===== src/rtl/ro_freq_meter.sv =====
// Gated ring-oscillator edge counter: counts synchronized rising edges of ro_in
// over a programmable window of clk cycles and holds the saturating result.
module ro_freq_meter #(
   parameter int CNT_W  = 16,
   parameter int GATE_W = 12
) (
   input  logic              clk,
   input  logic              rst,
   input  logic              ro_in,
   input  logic              start,
   input  logic [GATE_W-1:0] gate_len,
   output logic              busy,
   output logic              done,
   output logic [CNT_W-1:0]  count,
   output logic              overflow
);

   typedef enum logic [1:0] {
      S_IDLE  = 2'd0,
      S_ARM   = 2'd1,
      S_COUNT = 2'd2,
      S_DONE  = 2'd3
   } state_t;

   localparam logic [CNT_W-1:0]  CNT_ONE  = {{(CNT_W-1){1'b0}}, 1'b1};
   localparam logic [GATE_W-1:0] GATE_ONE = {{(GATE_W-1){1'b0}}, 1'b1};

   state_t            r_state;
   state_t            w_state_next;
   logic [2:0]        r_sync;
   logic              w_rise;
   logic [GATE_W-1:0] r_gate_cnt;
   logic [GATE_W-1:0] w_gate_cnt_next;
   logic [CNT_W-1:0]  r_edge_cnt;
   logic [CNT_W-1:0]  w_edge_cnt_next;
   logic              r_sat;
   logic              w_sat_next;
   logic [CNT_W-1:0]  r_count;
   logic [CNT_W-1:0]  w_count_next;
   logic              r_overflow;
   logic              w_overflow_next;

   // Two flops resolve metastability; the third gives the previous level for edge detect.
   always_ff @(posedge clk) begin
      if (rst) begin
         r_sync <= 3'b000;
      end else begin
         r_sync <= {r_sync[1:0], ro_in};
      end
   end

   assign w_rise = r_sync[1] & ~r_sync[2];

   always_ff @(posedge clk) begin
      if (rst) begin
         r_state <= S_IDLE;
      end else begin
         r_state <= w_state_next;
      end
   end

   always_comb begin
      w_state_next    = r_state;
      w_gate_cnt_next = r_gate_cnt;
      w_edge_cnt_next = r_edge_cnt;
      w_sat_next      = r_sat;
      w_count_next    = r_count;
      w_overflow_next = r_overflow;
      unique case (r_state)
         S_IDLE: begin
            if (start) begin
               w_edge_cnt_next = '0;
               w_sat_next      = 1'b0;
               if (gate_len != '0) begin
                  w_gate_cnt_next = gate_len;
                  w_state_next    = S_ARM;
               end else begin
                  w_count_next    = '0;
                  w_overflow_next = 1'b0;
                  w_state_next    = S_DONE;
               end
            end
         end
         S_ARM: begin
            w_state_next = S_COUNT;
         end
         S_COUNT: begin
            if (w_rise) begin
               if (&r_edge_cnt) begin
                  w_sat_next = 1'b1;
               end else begin
                  w_edge_cnt_next = r_edge_cnt + CNT_ONE;
               end
            end
            w_gate_cnt_next = r_gate_cnt - GATE_ONE;
            // The final window cycle's edge is folded into the published result.
            if (r_gate_cnt == GATE_ONE) begin
               w_count_next    = w_edge_cnt_next;
               w_overflow_next = w_sat_next;
               w_state_next    = S_DONE;
            end
         end
         S_DONE: begin
            w_state_next = S_IDLE;
         end
         default: begin
            w_state_next = S_IDLE;
         end
      endcase
   end

   always_ff @(posedge clk) begin
      if (rst) begin
         r_gate_cnt <= '0;
         r_edge_cnt <= '0;
         r_sat      <= 1'b0;
         r_count    <= '0;
         r_overflow <= 1'b0;
      end else begin
         r_gate_cnt <= w_gate_cnt_next;
         r_edge_cnt <= w_edge_cnt_next;
         r_sat      <= w_sat_next;
         r_count    <= w_count_next;
         r_overflow <= w_overflow_next;
      end
   end

   assign busy     = (r_state == S_ARM) || (r_state == S_COUNT);
   assign done     = (r_state == S_DONE);
   assign count    = r_count;
   assign overflow = r_overflow;

endmodule

===== config.mk =====
export PLATFORM = asap7
export DESIGN_NAME = ro_freq_meter
export DESIGN_NICKNAME = d
export VERILOG_FILES = /design/src/rtl/ro_freq_meter.sv
export SDC_FILE = /design/constraint.sdc
export NUM_CORES = 1
export LEC_CHECK = 0
export ABC_AREA = 1
export BUFFER_PORTS_ARGS = -buffer_cell BUFx2_ASAP7_75t_R
export CORE_MARGIN = 1
export CORE_UTILIZATION = 45
export CORNER = WC
export CTS_CLUSTER_DIAMETER = 10
export DETAILED_ROUTE_END_ITERATION = 16
export PLACE_DENSITY_LB_ADDON = 0.25
export SLEW_MARGIN = 20
export SYNTH_ARGS = -nofsm -noshare
export SYNTH_HDL_FRONTEND = slang
export SYNTH_SLANG_ARGS = --single-unit

===== constraint.sdc =====
# times in ps, capacitances in fF
create_clock -name clk -period 1110 [get_ports clk]
set_clock_uncertainty 5 [all_clocks]
set_input_delay 0 -clock clk [delete_from_list [all_inputs] [get_ports clk]]
set_output_delay 0 -clock clk [all_outputs]
set_load 2 [all_outputs]

==> results of run 1 <==
## area by class of cell
class	instances	area, µm²
clock buffer	6	0.4374
clock inverter	2	0.3937
fill	552	47.30
inverter	63	2.858
multi-input combinational	268	27.72
sequential	51	14.87
tap	74	2.158
timing repair buffer	78	5.686
## stage by stage
stage / hold WS (ps) / area (µm²) / setup WS (ps)
floorplan: 5.984 / 46.64 / 712.5
global placement: 33.15 / 50.45 / 484.3
detailed placement: 32.39 / 50.45 / 469.5
CTS: 2.641 / 54.05 / 452.1
global route: 0.7218 / 54.12 / 426.9
finish: 7.106 / 54.12 / 457.7
## cells by family after synthesis
logic type | after synthesis | share of synthesized area (%)
buffers and inverters | 76 | 8.690
AO/OA/AOI/OAI | 116 | 27.60
flip-flops | 51 | 31.88
XOR/XNOR | 4 | 1.375
AND/OR/NAND/NOR | 148 | 30.45
## power breakdown
group	switching (mW)	internal (mW)	total, mW
sequential	0.00230	0.0477	0.0502
combinational	0.0204	0.0122	0.0330
clock	0.0149	0.00529	0.0202
## routing by layer
| metal | wire length, µm | track usage [%] | share of wire [%] | vias to the layer above |
|---|---|---|---|---|
| M7 | 0 | 0 | 0 | - |
| M6 | 0 | 0 | 0 | 0 |
| M5 | 22 | 1.907 | 2.7 | 0 |
| M4 | 60 | 2.673 | 7.2 | 25 |
| M3 | 416 | 15.21 | 50 | 115 |
| M2 | 328 | 15.57 | 40 | 1723 |
| M1 | - | - | - | 1398 |
## registers in the layout (all words and copies together), names as in the netlist
| name | count |
|---|---|
| count | 16 |
| r_edge_cnt | 16 |
| r_gate_cnt | 12 |
| r_sync | 3 |
| r_state | 2 |
| overflow | 1 |
| r_sat | 1 |
## worst min-delay path, stage by stage
cell and delay (ps):
BUFx2 23, BUFx2 26, BUFx2 26, INVx1 14, AO22x1 34, AOI21x1 14
## synth_stat cells (all sizes together)
cell	instances	area (µm²)
AND2	14	1.225
AND3	8	0.6998
AND4	2	0.2041
AO21	18	1.575
AO22	1	0.1312
AOI21	49	5.715
AOI22	1	0.1458
BUF	13	1.210
DFFHQN	51	14.87
INV	63	2.843
NAND2	56	5.132
NAND3	7	1.123
NOR2	50	4.549
NOR3	4	0.6415
OA21	12	1.225
OAI21	35	4.082
OR2	3	0.2624
OR3	3	0.2624
OR4	1	0.1021
XNOR2	1	0.1604
XOR2	3	0.4811
## how the worst max path moves through the flow
stage | startpoint | end | slack [ps] | cells past startpoint
floorplan | r_state[1] | count[7] | 712 | 9
global placement | r_state[0] | count[7] | 484 | 9
detailed placement | r_state[0] | count[7] | 469 | 9
CTS | r_state[0] | count[7] | 452 | 9
global route | r_state[0] | count[7] | 427 | 9
finish | r_state[0] | count[7] | 458 | 9
## repair_timing
item,4_1_cts,5_1_grt
setup buffers,0,0
endpoints found under the hold margin,17,1
hold buffers,38,1
==> results.toml, run 1 <==
[clocking]
cts_tree = "built"
clkTransAtPathRegs_ps = 79
h-tree-depth = 2
clock-sinks = 51
cts_resized = 0
cts-buffers-inserted = 5
clockBufferDepth = 2
clk_latency_ps = 94
cts_root_buffer = "BUFx2"

[timing]
hold_violations = 0
setup_violations = 0
fin_crit_ps = 652.3
setup_tns_ps = 0
worst_slew_pin_slew_ps = 212.7
slew_headroom_pct = 33.53
rsz0062_at_grt = "no"
max_freq_mhz = 1533
timing.final.crit_share_pct = 58.77
slew_violations = 0

[worst_setup_path]
rrSetupSlack_ps = 458
cp_common_cell = "NOR2x1"
setup.worst_path.end_class = "flip-flop"
cp_top_family = "simple AND/OR/NAND/NOR gates"
start_kind = "flip-flop"
path_buf_inv = 3
crit_slowest_cell = "DFFHQNx1"
r2r-end = "count[7]"
critPathArrivalTime_ps = 719
required_ps = 1177
max_stage_delay_ps = 139
cp_max_fo = 21
r2r_start = "r_state[0]"
crit_type = "reg -> reg"
worstPathCellList = "INVx2 -> NOR2x1 -> OAI21x1 -> NAND2x1 -> NOR2x1 -> BUFx2 -> INVx4 -> NOR2x1 -> NOR2x1"
worstRegToRegCells = 9

[finish]
area_delta_synth_final_pct = 16.04
final_nets = 483
drive_above_1_share_pct = 27.78
final_util_pct = 53.36
final_cell_mix = "84 x BUFx2, 59 x INVx1, 52 x NAND2x1"
num_antenna_cells = 0
final_common_cell = "BUFx2"
stdcell_count = 542

[power]
ir_worst_vdd_mv = 0.9186
power_density_nw_per_um2 = 1909
finalPower_uw = 103.3
power_leakage_nw = 619.2

[detailed_routing]
wl_per_cell_um = 1.530
via_per_inst = 6.017
route.detailed.drc = 0
firstDrtPassIters = 2
wl_um = 829
vias = 3261
drtIter0Drc = 25
antenna_left = 0

[synthesis]
syn_avg_cell_area_um2 = 0.1181
ys_types = 29
synthCells = 395
ys_seq_area_share_pct = 31.88
ys_warn_count = 1
synthesis.area_um2 = 46.64
synth_fp_nets = 411
ys_ff_latch = 51

[flow_run]
maxCapViolCount = 0

[placed_design]
post-dp-hpwl_um = 613.5
place_inst = 495
numPortBuffers = 34
gp_congestion = 0.5077

[floorplan]
floorplan.rows = 37
die_x_um = 12.18
die_area_um2 = 148.4
core_um2 = 101.4
initial_utilization_pct = 45.99
io_pins = 35
die_y_um = 12.18

[hold_path]
min_to = "r_gate_cnt[1]"
hold_depth = 6
hold_class = "in -> reg"
min_from = "gate_len[1]"

[global_routing]
grt_overflow = 0
grt.total_usage_pct = 7.270
grt_pass1_wl_mm = 1.420
grt_max_degree = 23
grt_pass1_vias = 3231

[run_status]
outcome = "completed"
Power figures use the tool's default switching activity.
==> run 2, diff against run 1 <==
Settings changed: ABC_AREA 1 to 0.
Clock period 1110 ps to 584 ps, I/O delays scaled along.
==> run 2 against run 1 <==
Compared with the run above: hold slack got worse by 0.19 ps; final area fell by 14%; clock-buffer cell count rose by 2; total power rose by 66%; maximum frequency rose by 28%; die area fell by 9.0%; area after synthesis fell by 11%; first-iteration DRC count rose by 150%; critical endpoint is now r_edge_cnt[14]; via count fell by 5.2%; highest routed layer unchanged; sequential share of layout area rose by 4.5 points; non-clock buffer count fell by 11.
==> results.toml, run 2 <==
[synthesis]
syn_avg_cell_area_um2 = 0.1199
yosys.area.top_type_share_pct = 35.74
ys_top_cells_by_count = "51 x DFFHQNx1, 39 x INVx1, 37 x NOR2x1"
synth_top_area_cell = "DFFHQNx1"
yosys.cell_count.top_type = "DFFHQNx1"
ys_seq_area_share_pct = 35.74
synthesis.area_um2 = 41.61
ys_warn_count = 1
synth_fp_nets = 363
synth_ff_type = "DFFHQNx1"
synth.area.top_cells = "DFFHQNx1 36%, NOR2x1 7.8%, AO21x1 6.5%"
synthArstFlopShare_pct = 0
ys_types = 26
synthCells = 347
ys_ff_latch = 51

[placed_design]
place_inst = 421
numPortBuffers = 34
gp_congestion = 0.5873
post-dp-hpwl_um = 547.4

[floorplan]
initial_utilization_pct = 46.07
core_um2 = 90.32
die_y_um = 11.62
floorplan.rows = 35
die_x_um = 11.62
io_pins = 35
die_area_um2 = 134.9

[finish]
drive_above_1_share_pct = 35.14
stdcell_count = 457
area_delta_synth_final_pct = 11.81
final_util_pct = 51.51
final_nets = 402
num_antenna_cells = 0
final_cell_mix = "72 x BUFx2, 51 x DFFHQNx1, 39 x INVx1"
final_common_cell = "BUFx2"

[timing]
slew_violations = 0
worst_hold_slack_ps = 6.914
worst_slew_pin_slew_ps = 204.6
rsz0062_at_grt = "no"
max_freq_mhz = 1967
timing.final.crit_share_pct = 87.07
setup_tns_ps = 0
setup_violations = 0
slew_headroom_pct = 36.06
hold_violations = 0
fin_crit_ps = 508.5

[clocking]
cts_setup_buffers = 0
h-tree-depth = 2
clk_latency_ps = 86
cts-buffers-inserted = 5
clkTransAtPathRegs_ps = 71
cts_tree = "built"
clock-sinks = 51
cts_resized = 0
cts_root_buffer = "BUFx2"
clockBufferDepth = 2
ctsHoldBuffers = 27

[detailed_routing]
firstDrtPassIters = 3
wl_m2_um = 342
drtIter0Drc = 62
dr_wl_m4_um = 56
wl_um = 787
wl_per_cell_um = 1.722
wl_m3_um = 366
vias = 3091
via_per_inst = 6.764
antenna_left = 0
route.detailed.drc = 0

[power]
power_density_nw_per_um2 = 3687
ir_worst_vdd_mv = 1.014
power_leakage_nw = 575.1

[global_routing]
grt_pass1_vias = 2919
grt.total_usage_pct = 7.309
grt_max_degree = 28
grt_pass1_wl_mm = 1.313
grt_overflow = 0

[run_status]
outcome = "completed"

[flow_run]
maxCapViolCount = 0

[worst_setup_path]
start_kind = "flip-flop"
required_ps = 646
r2r_start = "r_edge_cnt[7]"
critPathArrivalTime_ps = 570
setup.worst_path.end_class = "flip-flop"
worstRegToRegCells = 6
crit_type = "reg -> reg"
r2r-end = "r_edge_cnt[14]"
rrSetupSlack_ps = 76
cp_max_fo = 8

[hold_path]
hold_class = "in -> reg"
hold_depth = 6
min_from = "gate_len[9]"
min_to = "r_gate_cnt[9]"
[run 2: cell types whose count changed in the layout (fill, tap and decap cells not counted), sizes merged, moves of 10 or more]
cell   before  now
OA21       12   22
OAI21      35   11
NAND2      56   10
NOR2       50   37
OA211       0   15
AO21       18   31
INV        64   39
OR4         1   12
AOI21      49    5
AO32        0   10
[run 2: critical path, cell delays in order (launching register included)]
cell and delay, ps:
DFFHQNx1 123, OR5x1 83, OR4x1 98, OR3x1 62
XOR2x2 53, OA21x2 32, OA21x2 32
[run 2: worst max-delay path by stage]
stage | startpoint | end | slack (ps) | cells after the start
floorplan | r_edge_cnt[7] | count[12] | 110 | 7
global placement | r_edge_cnt[7] | r_edge_cnt[14] | 97 | 6
detailed placement | r_edge_cnt[7] | r_edge_cnt[14] | 90 | 6
CTS | r_edge_cnt[7] | r_edge_cnt[14] | 76 | 6
global route | r_state[1] | count[13] | 55 | 6
finish | r_edge_cnt[7] | r_edge_cnt[14] | 76 | 6
[run 2: cell type report]
type	instances	area, µm²
Multi-Input combinational cell	222	22.34
Inverter	39	1.706
Clock buffer	8	0.6707
Fill cell	484	43.80
Sequential cell	51	14.87
Timing Repair Buffer	67	4.899
Tap cell	70	2.041
[run 2: cells by family after synthesis]
logic type / after synthesis / share of synthesized area (%)
AO/OA/AOI/OAI: 100 / 25.44
XOR/XNOR: 8 / 3.083
buffers and inverters: 74 / 10.58
flip-flops: 51 / 35.74
AND/OR/NAND/NOR: 114 / 25.16
[run 2: per-stage QoR]
stage	setup WS (ps)	power, mW	area [µm²]
2_1_floorplan	109.9	0.1309	41.61
3_3_place_gp	97.38	0.1337	43.81
3_5_place_dp	90.13	0.1341	43.81
4_1_cts	75.51	0.1719	46.45
5_1_grt	54.79	0.1768	46.52
6_report	75.54	0.1715	46.52
[run 2: per-layer routing]
| layer | vias to the layer above | global-route usage [%] | part of all wire, % |
|---|---|---|---|
| M7 | - | 0 | 0 |
| M2 | 1674 | 17.49 | 43 |
| M1 | 1268 | - | - |
| M5 | 0 | 1.898 | 2.8 |
| M6 | 0 | 0 | 0 |
| M4 | 21 | 2.069 | 7.1 |
| M3 | 128 | 14.18 | 47 |
[run 2: power by group]
part	switching, mW	internal (mW)
sequential	0.00393	0.0875
clock	0.0252	0.0130
combinational	0.0222	0.0190
total	0.0513	0.120
==> run 3, diff against run 2 <==
Settings changed: BUFFER_PORTS_ARGS -buffer_cell BUFx2_ASAP7_75t_R to -buffer_cell BUFx3_ASAP7_75t_R.
==> run 3 against run 2 <==
Compared with the run above: sequential cell count stayed put; first-iteration DRC count decreased by 26%; maximum frequency is 0.57% lower; cell count rose by 1.3%; global-route usage shrank 0.12 points; total power up 16%; combinational power rose by 4%; via count is 0.13% lower; utilization up 1.8 points; sequential share of layout area decreased by 1.1 points; die area unchanged.
==> results.toml, run 3 (same netlist as run 2, synthesis figures left out) <==
[run_status]
outcome = "completed"

[clocking]
h-tree-depth = 2
clkTransAtPathRegs_ps = 81
cts_tree = "built"
cts_root_buffer = "BUFx2"
clockBufferDepth = 2
cts-buffers-inserted = 5
ctsHoldBuffers = 35
clock-sinks = 51
cts_setup_buffers = 0
cts_resized = 0
clk_latency_ps = 91

[timing]
timing.final.crit_share_pct = 87.57
rsz0062_at_grt = "no"
max_freq_mhz = 1955
worst_hold_slack_ps = 3.671
slew_violations = 0
slew_headroom_pct = 43.43
worst_slew_pin_slew_ps = 181.0
setup_violations = 0
fin_crit_ps = 511.4
setup_tns_ps = 0
hold_violations = 0

[detailed_routing]
wl_um = 787
via_per_inst = 6.667
drtIter0Drc = 46
antenna_left = 0
wl_per_cell_um = 1.700
route.detailed.drc = 0
vias = 3087
firstDrtPassIters = 4

[placed_design]
gp_congestion = 0.6024
placed_cell_area_um2 = 44.24
post-dp-hpwl_um = 534.2
place_inst = 420
numPortBuffers = 34

[worst_setup_path]
r2r_start = "r_state[1]"
start_kind = "flip-flop"
crit_type = "reg -> reg"
rrSetupSlack_ps = 73
cp_max_fo = 17
critPathArrivalTime_ps = 575
r2r-end = "count[13]"
required_ps = 648
setup.worst_path.end_class = "flip-flop"
worstRegToRegCells = 6

[finish]
num_antenna_cells = 0
final_common_cell = "DFFHQNx1"
stdcell_count = 463
finalInstanceArea_um2 = 48.14
final_cell_mix = "51 x DFFHQNx1, 43 x BUFx2, 39 x INVx1"
area_delta_synth_final_pct = 15.70
drive_above_1_share_pct = 36.13
final_nets = 408

[global_routing]
grt_pass1_wl_mm = 1.293
grt_max_degree = 28
grt_overflow = 0
grt.total_usage_pct = 7.184
grt_pass1_vias = 2861

[power]
sequentialPowerShare_pct = 46.1
power_frac_comb_pct = 21.8
p_int_uw = 143.2
power_leakage_nw = 624.3
clockPowerShare_pct = 32.0
switchingPower_uw = 54.92
ir_worst_vdd_mv = 1.215
netSwitchingFraction_pct = 27.63
power_density_nw_per_um2 = 4129

[hold_path]
min_to = "r_gate_cnt[5]"
hold_depth = 5
hold_class = "in -> reg"
min_from = "rst"

[floorplan]
core_um2 = 90.32
io_pins = 35
die_area_um2 = 134.9
floorplan.rows = 35
die_y_um = 11.62
die_x_um = 11.62
initial_utilization_pct = 46.07

[flow_run]
maxCapViolCount = 0
## run 3: cell types whose count changed in the layout (fill, tap and decap cells not counted)
cell / delta
BUFx2: -29
BUFx24: +2
BUFx3: +34
BUFx4f: -2
INVx6: +1
## run 3: worst max-delay path by stage
| stage | startpoint | endpoint | slack [ps] |
|---|---|---|---|
| floorplan | r_edge_cnt[7] | count[12] | 110 |
| finish | r_state[1] | count[13] | 73 |
| CTS | r_state[1] | count[13] | 71 |
| global placement | r_edge_cnt[7] | r_edge_cnt[14] | 97 |
| detailed placement | r_state[1] | count[13] | 84 |
| global route | r_state[1] | count[13] | 46 |
## run 3: area by class of cell
| type | instances | area, µm² |
|---|---|---|
| multi-input cells | 222 | 22.34 |
| fillers | 478 | 42.18 |
| repair buffers | 73 | 5.832 |
| clock buffers | 7 | 1.239 |
| inverters | 39 | 1.706 |
| well taps | 70 | 2.041 |
| flip-flops and latches | 51 | 14.87 |
| clock inverters | 1 | 0.1166 |
## run 3: metrics by stage
step	power (mW)	setup slack (ps)	util, %
2_1_floorplan	0.1309	109.9	-
3_3_place_gp	0.1348	97.49	48.98
3_5_place_dp	0.1352	83.81	48.98
4_1_cts	0.1992	70.59	53.30
5_1_grt	0.2042	46.37	53.30
6_report	0.1988	72.62	53.30
## run 3: critical path, cell delays in order (launching register included)
cell and delay, ps:
DFFHQNx1 122, INVx1 45, NAND2x1 55, OA21x2 74
NAND2x1 101, AND3x1 57, AO21x1 26
## run 3: per-layer routing
layer / GRT usage, % / up-vias / routed length [µm]
M7: 0 / - / 0
M6: 0 / 0 / 0
M5: 2.020 / 0 / 23
M4: 2.276 / 23 / 61
M3: 13.68 / 141 / 359
M2: 17.15 / 1643 / 342
M1: - / 1280 / -
## run 3: power groups by stage
stage                     logic [mW]  registers (mW)  clock network, mW
final                         0.0434          0.0917             0.0636
after global routing          0.0458          0.0921             0.0663
after CTS                     0.0435          0.0917             0.0639
after detailed placement      0.0401          0.0950                  0
after global placement        0.0398          0.0950                  0
after floorplan               0.0367          0.0942                  0
